`src/rtl/seg_scan_pkg.sv`:
```
// Purpose: shared helpers and constants for the 7-segment digit scanner.
// Latency: n/a (functions and constants only).
// Backpressure: n/a.
package seg_scan_pkg;

    localparam bit SEL_ACTIVE_LOW  = 1'b1;
    localparam bit SEL_ACTIVE_HIGH = 1'b0;

    // Index width for n items, never narrower than one bit.
    function automatic int idx_w(input int n);
        return (n < 2) ? 1 : $clog2(n);
    endfunction

    // First index after cur with its mask bit set, searching circularly.
    // Bits above the real digit count are zero, so a mod-16 search gives the
    // same answer as a mod-N search. With no bit set, cur is returned.
    function automatic logic [3:0] next_unmasked(input logic [3:0] cur,
                                                 input logic [15:0] mask);
        logic [3:0] res;
        logic [3:0] cand;
        logic       found;
        res   = cur;
        found = 1'b0;
        for (int i = 1; i <= 16; i++) begin
            cand = 4'(int'(cur) + i);
            if (!found && mask[cand]) begin
                res   = cand;
                found = 1'b1;
            end
        end
        return res;
    endfunction

endpackage

```
`src/rtl/seg_scan_decoder_if.sv`:
```
// Purpose: control/status bundle between a scan controller user and the scanner.
// Latency: n/a (wires only).
// Backpressure: none; the scanner free-runs while en is high.
interface seg_scan_decoder_if
    import seg_scan_pkg::*;
#(
    parameter int N_DIGITS = 8
) ();
    localparam int IDX_W = idx_w(N_DIGITS);

    logic                en;
    logic [N_DIGITS-1:0] digit_mask;
    logic [N_DIGITS-1:0] dout;
    logic [IDX_W-1:0]    sel;
    logic                tick;
    logic                frame_done;

    modport master (
        output en, digit_mask,
        input  dout, sel, tick, frame_done
    );

    modport slave (
        input  en, digit_mask,
        output dout, sel, tick, frame_done
    );
endinterface

```
`src/rtl/seg_scan_decoder_onecold.sv`:
```
// Purpose: index-plus-valid to one-cold (or one-hot) select decode.
// Latency: combinational.
// Backpressure: none.
module onecold_decoder
    import seg_scan_pkg::*;
#(
    parameter int N          = 4,
    parameter bit ACTIVE_LOW = SEL_ACTIVE_LOW,
    localparam int IDX_W     = idx_w(N)
) (
    input  logic [IDX_W-1:0] idx,
    input  logic             vld,
    output logic [N-1:0]     code
);
    // Only the addressed bit may flip to the active level, and only when vld.
    always_comb begin
        code = {N{ACTIVE_LOW}};
        for (int k = 0; k < N; k++) begin
            code[k] = ACTIVE_LOW ^ (vld && (idx == IDX_W'(k)));
        end
    end
endmodule

```
`src/rtl/seg_scan_decoder.sv`:
```
// Purpose: time-multiplexed digit-select driver with blanking, masking and slot/frame strobes.
// Latency: all outputs registered; dout/sel/tick follow the internal counter on the same edge.
// Backpressure: none; en=0 freezes the scan and darkens every digit.
module seg_scan_decoder
    import seg_scan_pkg::*;
#(
    parameter int N_DIGITS     = 8,
    parameter int SCAN_DIV     = 100000,
    parameter int BLANK_CYCLES = 1,
    parameter int SKIP_MASKED  = 0,
    parameter bit ACTIVE_LOW   = SEL_ACTIVE_LOW
) (
    input  logic                clk,
    input  logic                rst,
    seg_scan_decoder_if.slave   bus
);
    localparam int IDX_W = idx_w(N_DIGITS);
    localparam int CNT_W = idx_w(SCAN_DIV);
    localparam logic [CNT_W-1:0] CNT_LAST  = CNT_W'(SCAN_DIV - 1);
    localparam logic [CNT_W-1:0] CNT_BLANK = CNT_W'(BLANK_CYCLES);
    localparam logic [IDX_W-1:0] SEL_LAST  = IDX_W'(N_DIGITS - 1);

    logic [CNT_W-1:0]    cnt_q, cnt_n;
    logic [IDX_W-1:0]    sel_q, sel_n, sel_adv;
    logic                tick_q, tick_n;
    logic                fd_q, fd_n;
    logic                lit_n;
    logic [N_DIGITS-1:0] dout_q, dout_n;

    // Slot index to use after the current slot ends.
    always_comb begin
        sel_adv = sel_q;
        if (SKIP_MASKED != 0) begin
            sel_adv = IDX_W'(next_unmasked(4'(sel_q), 16'(bus.digit_mask)));
        end else begin
            sel_adv = (sel_q == SEL_LAST) ? '0 : sel_q + 1'b1;
        end
    end

    // Prescaler and slot advance; frame_done is suppressed when nothing is lit
    // in skip mode because sel then just parks.
    always_comb begin
        cnt_n  = cnt_q;
        sel_n  = sel_q;
        tick_n = 1'b0;
        fd_n   = 1'b0;
        if (bus.en) begin
            if (cnt_q == CNT_LAST) begin
                cnt_n  = '0;
                sel_n  = sel_adv;
                tick_n = 1'b1;
                fd_n   = (sel_adv <= sel_q) &&
                         !((SKIP_MASKED != 0) && (bus.digit_mask == '0));
            end else begin
                cnt_n = cnt_q + 1'b1;
            end
        end
    end

    // A digit lights only outside the anti-ghost window and when unmasked.
    always_comb begin
        lit_n = bus.en && (cnt_n >= CNT_BLANK) && bus.digit_mask[sel_n];
    end

    onecold_decoder #(
        .N          (N_DIGITS),
        .ACTIVE_LOW (ACTIVE_LOW)
    ) u_dec (
        .idx  (sel_n),
        .vld  (lit_n),
        .code (dout_n)
    );

    // Register every output together with the scan state.
    always_ff @(posedge clk) begin
        if (rst) begin
            cnt_q  <= '0;
            sel_q  <= '0;
            tick_q <= 1'b0;
            fd_q   <= 1'b0;
            dout_q <= {N_DIGITS{ACTIVE_LOW}};
        end else begin
            cnt_q  <= cnt_n;
            sel_q  <= sel_n;
            tick_q <= tick_n;
            fd_q   <= fd_n;
            dout_q <= dout_n;
        end
    end

    assign bus.dout       = dout_q;
    assign bus.sel        = sel_q;
    assign bus.tick       = tick_q;
    assign bus.frame_done = fd_q;
endmodule

```
`src/flat_wrapper.sv`:
```
// flat-port wrapper written by rule: the top's interface ports become plain ports
module seg_scan_decoder_flat import seg_scan_pkg::*;
#(
    parameter int N_DIGITS     = 8,
    parameter int SCAN_DIV     = 100000,
    parameter int BLANK_CYCLES = 1,
    parameter int SKIP_MASKED  = 0,
    parameter bit ACTIVE_LOW   = SEL_ACTIVE_LOW
)
  (clk, rst, bus_en, bus_digit_mask, bus_dout, bus_sel, bus_tick, bus_frame_done);
  seg_scan_decoder_if #(.N_DIGITS(N_DIGITS)) bus_i ();
  input  logic clk;
  input  logic rst;
  input wire logic [$bits(bus_i.en)-1:0] bus_en;
  input wire logic [$bits(bus_i.digit_mask)-1:0] bus_digit_mask;
  output wire logic [$bits(bus_i.dout)-1:0] bus_dout;
  output wire logic [$bits(bus_i.sel)-1:0] bus_sel;
  output wire logic [$bits(bus_i.tick)-1:0] bus_tick;
  output wire logic [$bits(bus_i.frame_done)-1:0] bus_frame_done;
  assign bus_i.en = bus_en;
  assign bus_i.digit_mask = bus_digit_mask;
  assign bus_dout = bus_i.dout;
  assign bus_sel = bus_i.sel;
  assign bus_tick = bus_i.tick;
  assign bus_frame_done = bus_i.frame_done;
  seg_scan_decoder #(.N_DIGITS(N_DIGITS), .SCAN_DIV(SCAN_DIV), .BLANK_CYCLES(BLANK_CYCLES), .SKIP_MASKED(SKIP_MASKED), .ACTIVE_LOW(ACTIVE_LOW)) u_core (.clk(clk), .rst(rst), .bus(bus_i));
endmodule
```
`config.mk`:
```
export PLATFORM = ihp-sg13g2
export DESIGN_NAME = seg_scan_decoder_flat
export DESIGN_NICKNAME = d
export VERILOG_FILES = /design/src/rtl/seg_scan_pkg.sv /design/src/rtl/seg_scan_decoder_if.sv /design/src/rtl/seg_scan_decoder_onecold.sv /design/src/rtl/seg_scan_decoder.sv /design/src/flat_wrapper.sv
export SDC_FILE = /design/constraint.sdc
export NUM_CORES = 1
export LEC_CHECK = 0
export BUFFER_PORTS_ARGS = -buffer_cell sg13g2_buf_2
export CORE_ASPECT_RATIO = 0.8
export CORE_MARGIN = 20
export CORE_UTILIZATION = 45
export DETAILED_ROUTE_END_ITERATION = 7
export GPL_TIMING_DRIVEN = 0
export PLACE_DENSITY = 0.76
export SYNTH_ARGS = -nofsm -noshare
export SYNTH_HDL_FRONTEND = slang
export SYNTH_SLANG_ARGS = --single-unit
```
`constraint.sdc`:
```
create_clock -name clk -period 1.85 [get_ports clk]
set_input_delay 0.0925 -clock clk [delete_from_list [all_inputs] [get_ports clk]]
set_output_delay 0.0925 -clock clk [all_outputs]
set_load 0.02 [all_outputs]
```
==> results of run 1 <==
[cells by family (layout without fill, tap and decap cells)]
family | Yosys count | in the layout | synth area share (%)
buffers and inverters | 17 | 55 | 4.76
other | 1 | 30 | 0.229
AO/OA/AOI/OAI | 17 | 17 | 5.85
XOR/XNOR | 18 | 18 | 8.26
flip-flops | 30 | 30 | 46.5
multiplexers | 4 | 4 | 2.35
AND/OR/NAND/NOR | 111 | 111 | 32.1
[worst max-delay path: cells and delay by family (launching register included)]
kind / cells / cell delay, ps
DFF: 1 / 250
buffers and inverters: 1 / 170
and+or+nand+nor: 4 / 830
AOI/OAI and AO/OA: 2 / 280
[layout make-up]
class | count | share of cell area, %
plain buffers | 10 | 3.00
clock buffers | 9 | 3.48
clock inverters | 2 | 0.290
inverters | 7 | 1.02
multi-input cells | 150 | 40.9
flip-flops and latches | 30 | 39.2
tie cells | 30 | 5.80
repair buffers | 27 | 6.33
[routing by layer]
| layer | vias to the layer above | global-route usage [%] |
|---|---|---|
| Metal5 | - | 0 |
| Metal4 | 0 | 0 |
| Metal3 | 22 | 9.07 |
| Metal2 | 629 | 12.9 |
| Metal1 | 807 | - |
[cells in the final DEF, fill, tap and decap left out, types with 4 or more instances in the layout]
cell type   n
buf_2      24
dfrbpq_1   30
buf_4      12
and2_1      4
nor4_1      4
nor2_1     36
nand4_1    13
nor3_1      6
xor2_1      8
o21ai_1     4
nand3_1    10
nand2b_1    4
inv_1       9
tiehi      30
nor2b_1     5
a21oi_1     5
nand2_1    16
xnor2_1    10
buf_1       9
[final timing paths]
| kind | endpoint | startpoint | slack (ps) | cells after the start |
|---|---|---|---|---|
| max | u_core.bus.dout[7] | u_core.cnt_q[2] | 190 | 7 |
| min | u_core.cnt_q[0] | bus_en | 110 | 3 |
| max reg2reg | u_core.bus.dout[7] | u_core.cnt_q[2] | 190 | 7 |
| min reg2reg | u_core.cnt_q[13] | u_core.cnt_q[13] | 350 | 2 |
[flip-flops by register name, indices dropped and copies added (netlist names)]
register	flops
u_core.cnt_q	17
u_core.bus.dout	8
u_core.bus.sel	3
u_core.bus.frame_done	1
u_core.bus.tick	1
[report_power, final]
part / switching, mW / total (mW) / internal, mW
logic: 0.0332 / 0.0585 / 0.0253
registers: 0.00395 / 0.863 / 0.859
clock network: 0.156 / 0.336 / 0.180
==> reports/qor.csv, run 1 <==
metric,value,unit
Post-CTS Setup Inserts,0,
hpwl dp,4.37,mm
root buffer cell,buf_4,
Detailed Route WL,5.54,mm
DRT iter0 DRCs,51,
Avg Vias per Cell,5.50,
Worst-Margin Slew,351,ps
GR Util All Layers,5.35,%
Static Leak,195,nW
Final #Nets,276,
Metal4 wire len,157,um
Final TNS setup,0,ps
synth top area cells,"dfrbpq_1, nor2_1, xnor2_1, nand4_1, nand2_1",
initial antenna violation count,0,
"Slowest-stage cell, CP",dfrbpq_1,
max-fanout violation count,0,
Non-Filler Instances,265,
Inst Count DP,254,
Placement Setup Slack,247,ps
Placement Cell Area,3610,sq um
Initial Utilization,47.3,%
pwr dens,335,nW/um^2
status,"finished, final reports clean",
Post-synth top cells,"nor2_1, dfrbpq_1, nand2_1",
DRT Pass-1 Iters,4,
"Slew Viols, Final",0,
first-pass GRT wire length,8.78,mm
largest net degree at the start of global routing,9,
Synth Register Bits,30,
tap cell instance count,0,
YS warnings,1,
Fin. Hold Viols,0,
crit path DAT,1740,ps
CTS Sinks,30,
"slowest stage delay, CP",250,ps
wl on Metal2,2.90,mm
Avg Synthesized Cell Area,16.0,sq um
Mapped Area,3160,sq um
DRC Markers,0,
crit-path cells,nand3_1 -> nor3_1 -> nand4_1 -> a221oi_1 -> a21o_1 -> buf_1 -> nand4_1,
routed wl Metal3,2.48,mm
Crit. End Element,flop,
port buffer count,23,
register area,1470,sq um
cell accounting for the most synthesized area,dfrbpq_1,
unrepaired setup endpoints after global routing,false,
CTS tree,done,
Hold Crit Class,in -> reg,
Final period util,89.8,%
worst rel slew slack,86.0,%
drt wl/cell,20.9,um
WS Path Type,reg -> reg,
Routed Antenna Nets,0,
Peak VDD IR,2580,uV
gpl congestion,0.492,
Total Power,1.26,mW
finished layout cell area,3750,sq um
post-CTS sizing,0,
worst hold slack,110,ps
Setup Viol. Count Final,0,
Worst Setup Start Kind,flop,
Max Buffers Root-to-Sink,2,
worst skew pair latency,220,ps
total CTS buffers,9,
FP Rows,19,
setup ws final,188,ps
Main synth FF type,dfrbpq_1,
cts hold-fix bufs,0,
GR Overflow Total,0,
Area Overhead vs Synth,18.6,%
diode count,0,
Mapped Cells,198,
final-layout fill cell count,389,
H-tree depth,3,
Multi-input gate area,1530,sq um
Crit path top cell by count,nand4_1,
via count,1458,
Tmin final,1660,ps
Core Footprint,6690,sq um
Crit path required time,1930,ps
number of global-route vias before repair,1520,
number of distinct library cells after synthesis,32,
die width,134,um
highest routed layer,Metal4,
Ports,24,
Max Fclk,602,MHz
top-count cell post-synth,nor2_1,
layout cell share with drive strength beyond 1,16.6,%
"Seq/Total Area, Yosys",46.5,%
Die ar.,15400,sq um
Die Height,115,um
final design utilization,56.1,%
clk slew on worst S/H paths,40,ps
Worst Path Max Fanout,8,
Synth top area share,46.5,%
Clock Skews,4.11,ps
Max Cap Violations,0,
Note: power is estimated with default switching activity, not from simulation.
==> run 2: changes to the inputs <==
--- a/config.mk
+++ b/config.mk
@@ -12,6 +12,7 @@
 export DETAILED_ROUTE_END_ITERATION = 7
 export GPL_TIMING_DRIVEN = 0
 export PLACE_DENSITY = 0.76
+export SETUP_SLACK_MARGIN = 0.4
 export SYNTH_ARGS = -nofsm -noshare
 export SYNTH_HDL_FRONTEND = slang
 export SYNTH_SLANG_ARGS = --single-unit
==> run 2 against run 1 <==
Global-route usage grew 0.27 points. Fmax grew 11%. Total power grew 0.24%. Clock power about the same. Final cell count is 7.5% higher. Flip-flop and latch count unchanged. Clock skew is essentially flat. Register-to-register slack better by 160 ps.
==> reports/qor.csv, run 2 (synthesis results as in run 1) <==
metric,value,unit
status,"finished, final reports clean",
CTS tree,done,
WS Path Type,reg -> reg,
r2r setup slk,350,ps
CTS Sinks,30,
Core Footprint,6690,sq um
drt wl/cell,20.9,um
Max Cap Violations,0,
unrepaired setup endpoints after global routing,true,
GR Util All Layers,5.62,%
Hold Crit Class,in -> reg,
clk slew on worst S/H paths,40,ps
Critical Path Source,u_core.cnt_q[0],
Peak VDD IR,2360,uV
tap cell instance count,0,
Crit path required time,1930,ps
max-fanout violation count,0,
first-pass GRT wire length,9.23,mm
Routed Antenna Nets,0,
DRC Markers,0,
largest net degree at the start of global routing,9,
GR Overflow Total,0,
Max Fclk,667,MHz
"Slew Viols, Final",0,
initial antenna violation count,0,
Top reg by flops,u_core.cnt_q,
Worst Setup Start Kind,flop,
Total Power,1.26,mW
Avg Vias per Cell,5.51,
port buffer count,23,
H-tree depth,3,
final-layout fill cell count,367,
reg2reg start,u_core.cnt_q[0],
Final #Nets,296,
number of global-route vias before repair,1583,
worst setup path end,u_core.bus.dout[7],
most frequent cells in the layout,"nor2_1, tiehi, buf_2",
worst rel slew slack,90.7,%
cts hold-fix bufs,0,
layout cell share with drive strength beyond 1,20.4,%
pwr dens,317,nW/um^2
gpl congestion,0.492,
Die Height,115,um
Initial Utilization,47.3,%
Clock Skews,4.14,ps
Ports,24,
Area Overhead vs Synth,25.9,%
die width,134,um
total CTS buffers,9,
max reg flops,17,
Detailed Route WL,5.97,mm
finished layout cell area,3980,sq um
Max Buffers Root-to-Sink,2,
"commonest non-fill, non-tap cell in the layout",nor2_1,
FP Rows,19,
Final period util,81.0,%
diode count,0,
Crit. End Element,flop,
worst hold slack,109,ps
Placement Cell Area,3610,sq um
DRT iter0 DRCs,56,
Multi-input gate area,1560,sq um
hpwl dp,4.37,mm
Static Leak,186,nW
Worst-Margin Slew,234,ps
Fin. Hold Viols,0,
root buffer cell,buf_4,
DRT Pass-1 Iters,4,
Setup Viol. Count Final,0,
Tmin final,1500,ps
Die ar.,15400,sq um
Reg2Reg Depth,8,
worst skew pair latency,230,ps
via count,1569,
crit path DAT,1580,ps
HP Start,bus_en,
register area,1480,sq um
FF-to-FF End,u_core.bus.dout[7],
Final TNS setup,0,ps
Worst Path Max Fanout,8,
==> run 2: layer usage <==
layer | wire length [um] | track usage (%) | vias to the layer above
Metal5 | 0 | 0 | -
Metal4 | 188 | 0 | 0
Metal3 | 2570 | 9.24 | 29
Metal2 | 3210 | 13.9 | 692
Metal1 | - | - | 848
==> run 2: cell type report <==
| cell class | instances | area share (%) |
|---|---|---|
| multi-input cells | 150 | 39.1 |
| flip-flops and latches | 30 | 37.0 |
| repair buffers | 47 | 10.4 |
| tie cells | 30 | 5.47 |
| plain buffers | 10 | 3.46 |
| clock buffers | 9 | 3.28 |
| inverters | 7 | 0.957 |
| clock inverters | 2 | 0.273 |
==> run 2: report_power, final <==
part           switching, mW  internal [mW]
Sequential           0.00401          0.859
Combinational         0.0337         0.0267
Clock                  0.157          0.180
Total                  0.194           1.07
==> run 2: how the worst min path moves through the flow <==
| stage | cells past startpoint | slack, ps | end |
|---|---|---|---|
| floorplan | 2 | 210 | u_core.cnt_q[0] |
| global placement | 3 | 320 | u_core.cnt_q[0] |
| detailed placement | 3 | 330 | u_core.cnt_q[0] |
| CTS | 3 | 100 | u_core.cnt_q[0] |
| global route | 3 | 90 | u_core.cnt_q[0] |
| finish | 3 | 110 | u_core.cnt_q[0] |
==> run 2: what timing repair did <==
item	4_1_cts	5_1_grt
cloned	0	0
endpoints found under the setup margin	9	10
pin swaps	11	4
setup buffers	18	2
resized for setup	10	6
==> run 2: critical path, cell delays in order (launching register included) <==
cell	delay, ps
dfrbpq_1	240
nand3_1	100
buf_4	120
nor4_2	240
a22oi_1	130
a221oi_1	170
or3_2	140
buf_8	80
nand4_1	140
==> run 2: per-stage QoR <==
stage	instances	util [%]	setup slack (ps)
2_1_floorplan	227	-	508
3_3_place_gp	250	53.6	278
3_5_place_dp	254	54.0	247
4_1_cts	283	59.0	394
5_1_grt	285	59.5	249
6_report	285	59.5	352
==> run 3: changes to the inputs <==
--- a/config.mk
+++ b/config.mk
@@ -5,13 +5,14 @@
 export SDC_FILE = /design/constraint.sdc
 export NUM_CORES = 1
 export LEC_CHECK = 0
+export ABC_AREA = 1
 export BUFFER_PORTS_ARGS = -buffer_cell sg13g2_buf_2
 export CORE_ASPECT_RATIO = 0.8
 export CORE_MARGIN = 20
 export CORE_UTILIZATION = 45
 export DETAILED_ROUTE_END_ITERATION = 7
 export GPL_TIMING_DRIVEN = 0
-export PLACE_DENSITY = 0.76
+export PLACE_DENSITY = 0.79
 export SETUP_SLACK_MARGIN = 0.4
 export SYNTH_ARGS = -nofsm -noshare
 export SYNTH_HDL_FRONTEND = slang
==> constraint.sdc (replaced) <==
create_clock -name clk -period 1.3 [get_ports clk]
set_input_delay 0.065 -clock clk [delete_from_list [all_inputs] [get_ports clk]]
set_output_delay 0.065 -clock clk [all_outputs]
set_load 0.02 [all_outputs]
==> run 3 against run 2 <==
The run now ends with setup timing unresolved. First-iteration DRC count grew 64%. Routed wire length shrank 5.1%. Clock-buffer cell count grew 4. Non-clock buffer count grew 11. Cell area shrank 2.0%. Register-to-register slack lost 890 ps. Critical path depth grew 8. Fmax shrank 19%. Sequential power grew 43%. Final cell count grew 6.3%. Core utilization grew 5.4 points.
==> reports/qor.csv, run 3 <==
metric,value,unit
status,finished with violations,
violated checks,setup timing,
DRT Pass-1 Iters,4,
FP Rows,18,
WP buf/inv,2,
Worst Path Max Fanout,8,
GR Overflow Total,0,
worst hold slack,28.8,ps
Fin. Hold Viols,0,
CTS tree,done,
max reg flops,17,
synth top area cells,"dfrbpq_1, nand2_1, nor2_1, nand3_1, nand4_1",
Routed Antenna Nets,0,
Switch Pwr,0.291,mW
CTS Sinks,30,
hpwl dp,3.71,mm
DRC Markers,0,
Static Leak,150,nW
Metal4 wire len,258,um
Detailed Route WL,5.67,mm
setup ws final,-540,ps
unrepaired setup endpoints after global routing,true,
Hold Crit Class,in -> reg,
Mapped Area,2850,sq um
tap cell instance count,0,
largest net degree at the start of global routing,9,
first-pass GRT wire length,8.60,mm
Ports,24,
"Slew Viols, Final",0,
"delay-heaviest family, CP",simple AND/OR/NAND/NOR gates,
Crit. End Element,flop,
final-layout fill cell count,315,
Crit path required time,1390,ps
cell accounting for the most synthesized area,dfrbpq_1,
Worst-Margin Slew,220,ps
Synth top area share,51.6,%
Avg Synthesized Cell Area,14.7,sq um
diode count,0,
"Seq/Total Area, Yosys",51.6,%
total CTS buffers,9,
Flop pwr share,66.6,%
die width,129,um
Synth Register Bits,30,
Tmin final,1840,ps
Final #Nets,310,
max-fanout violation count,0,
"Slowest-stage cell, CP",dfrbpq_2,
routed wl Metal3,2.23,mm
clk slew on worst S/H paths,40,ps
wl on Metal2,3.17,mm
DRT iter0 DRCs,92,
Total Power,1.84,mW
Core Footprint,6010,sq um
Final period util,142,%
Initial Utilization,47.4,%
Peak VDD IR,2900,uV
via count,1542,
Die Height,111,um
H-tree depth,3,
YS warnings,1,
finished layout cell area,3900,sq um
port buffer count,23,
Die ar.,14300,sq um
Clock Skews,6.33,ps
gpl congestion,0.453,
crit path DAT,1930,ps
Main synth FF type,dfrbpq_1,
crit-path cells,nand2_2 -> nor2_2 -> nand4_1 -> nor2_2 -> nand3_1 -> nor2_2 -> nand3_1 -> buf_1 -> buf_1 -> nand2_2 -> nand3_1 -> nor2b_1 -> nand3_1 -> nor2_2 -> nand2_2 -> nand4_1,
Top reg by flops,u_core.cnt_q,
top-count cell post-synth,nand2_1,
Avg Vias per Cell,5.09,
switching part of the total,15.8,%
Mapped Cells,194,
"commonest non-fill, non-tap cell in the layout",buf_1,
clock share of power,28.0,%
Max Cap Violations,0,
initial antenna violation count,0,
drt wl/cell,18.7,um
WS Path Type,reg -> reg,
P_int,1.55,mW
GR Util All Layers,5.47,%
CP Depth,16,
Area Overhead vs Synth,37.0,%
Worst Setup Start Kind,flop,
Reg2Reg Depth,16,
layout cell share with drive strength beyond 1,28.7,%
Max Fclk,544,MHz
hold path depth,2,
most frequent cells in the layout,"buf_1, buf_2, tiehi",
combinational cell fraction of total power,5.5,%
Setup Viol. Count Final,15,
worst rel slew slack,91.2,%
worst skew pair latency,220,ps
pwr dens,473,nW/um^2
number of distinct library cells after synthesis,21,
cts hold-fix bufs,0,
Placement Cell Area,3300,sq um
number of global-route vias before repair,1514,
root buffer cell,buf_4,
Post-synth top cells,"nand2_1, nor2_1, dfrbpq_1",
"slowest stage delay, CP",200,ps
Max Buffers Root-to-Sink,2,
[run 3: cell families after synthesis]
family          Yosys count  share of synthesized area, %
simple gates            132                          39.0
flops                    30                          51.6
buf+inv                  20                          4.14
xor+xnor                  8                          4.08
compound gates            3                         0.955
other cells               1                         0.255
[run 3: metrics by stage]
stage | setup TNS, ps | util (%) | setup slack (ps) | cells
3_3_place_gp | -5620 | 54.6 | -588 | 246
4_1_cts | -4290 | 62.5 | -471 | 293
3_5_place_dp | -6240 | 54.9 | -626 | 248
6_report | -5270 | 64.9 | -540 | 303
2_1_floorplan | -2920 | - | -315 | 223
5_1_grt | -7460 | 64.9 | -694 | 303
[run 3: path summary, 6_finish.rpt]
check | startpoint | endpoint | slack (ps)
worst max-delay path | u_core.cnt_q[0] | u_core.bus.dout[5] | -540
worst min-delay path | rst | u_core.bus.sel[2] | 30
worst max register to register | u_core.cnt_q[0] | u_core.bus.dout[5] | -540
worst min register to register | u_core.bus.sel[1] | u_core.bus.frame_done | 340
[run 3: power groups by stage]
stage	registers, mW	clock network (mW)	logic (mW)
2_1_floorplan	1.24	0	0.0506
3_3_place_gp	1.24	0	0.0752
3_5_place_dp	1.24	0	0.0779
4_1_cts	1.23	0.528	0.0909
5_1_grt	1.23	0.568	0.111
6_report	1.23	0.516	0.101
[run 3: area by class of cell]
| type | count | area [sq um] | share of cell area (%) |
|---|---|---|---|
| clock buffer | 13 | 160 | 4.09 |
| multi-input combinational | 143 | 1370 | 35.1 |
| clock inverter | 2 | 10.9 | 0.279 |
| tie | 30 | 218 | 5.58 |
| inverter | 17 | 102 | 2.60 |
| timing repair buffer | 65 | 530 | 13.6 |
| sequential | 30 | 1480 | 38.0 |
| buffer | 3 | 29.0 | 0.744 |
[run 3: layer usage]
layer	track usage (%)	up-vias	part of all wire (%)
Metal4	0	4	4.6
Metal5	0	-	0.053
Metal2	13.8	658	56
Metal1	-	841	-
Metal3	8.67	39	39
[run 3: what timing repair did]
item,4_1_cts,5_1_grt
pin swaps,18,16
cloned,0,0
setup endpoints to repair,23,28
setup buffers,30,10
gates resized for setup,19,22
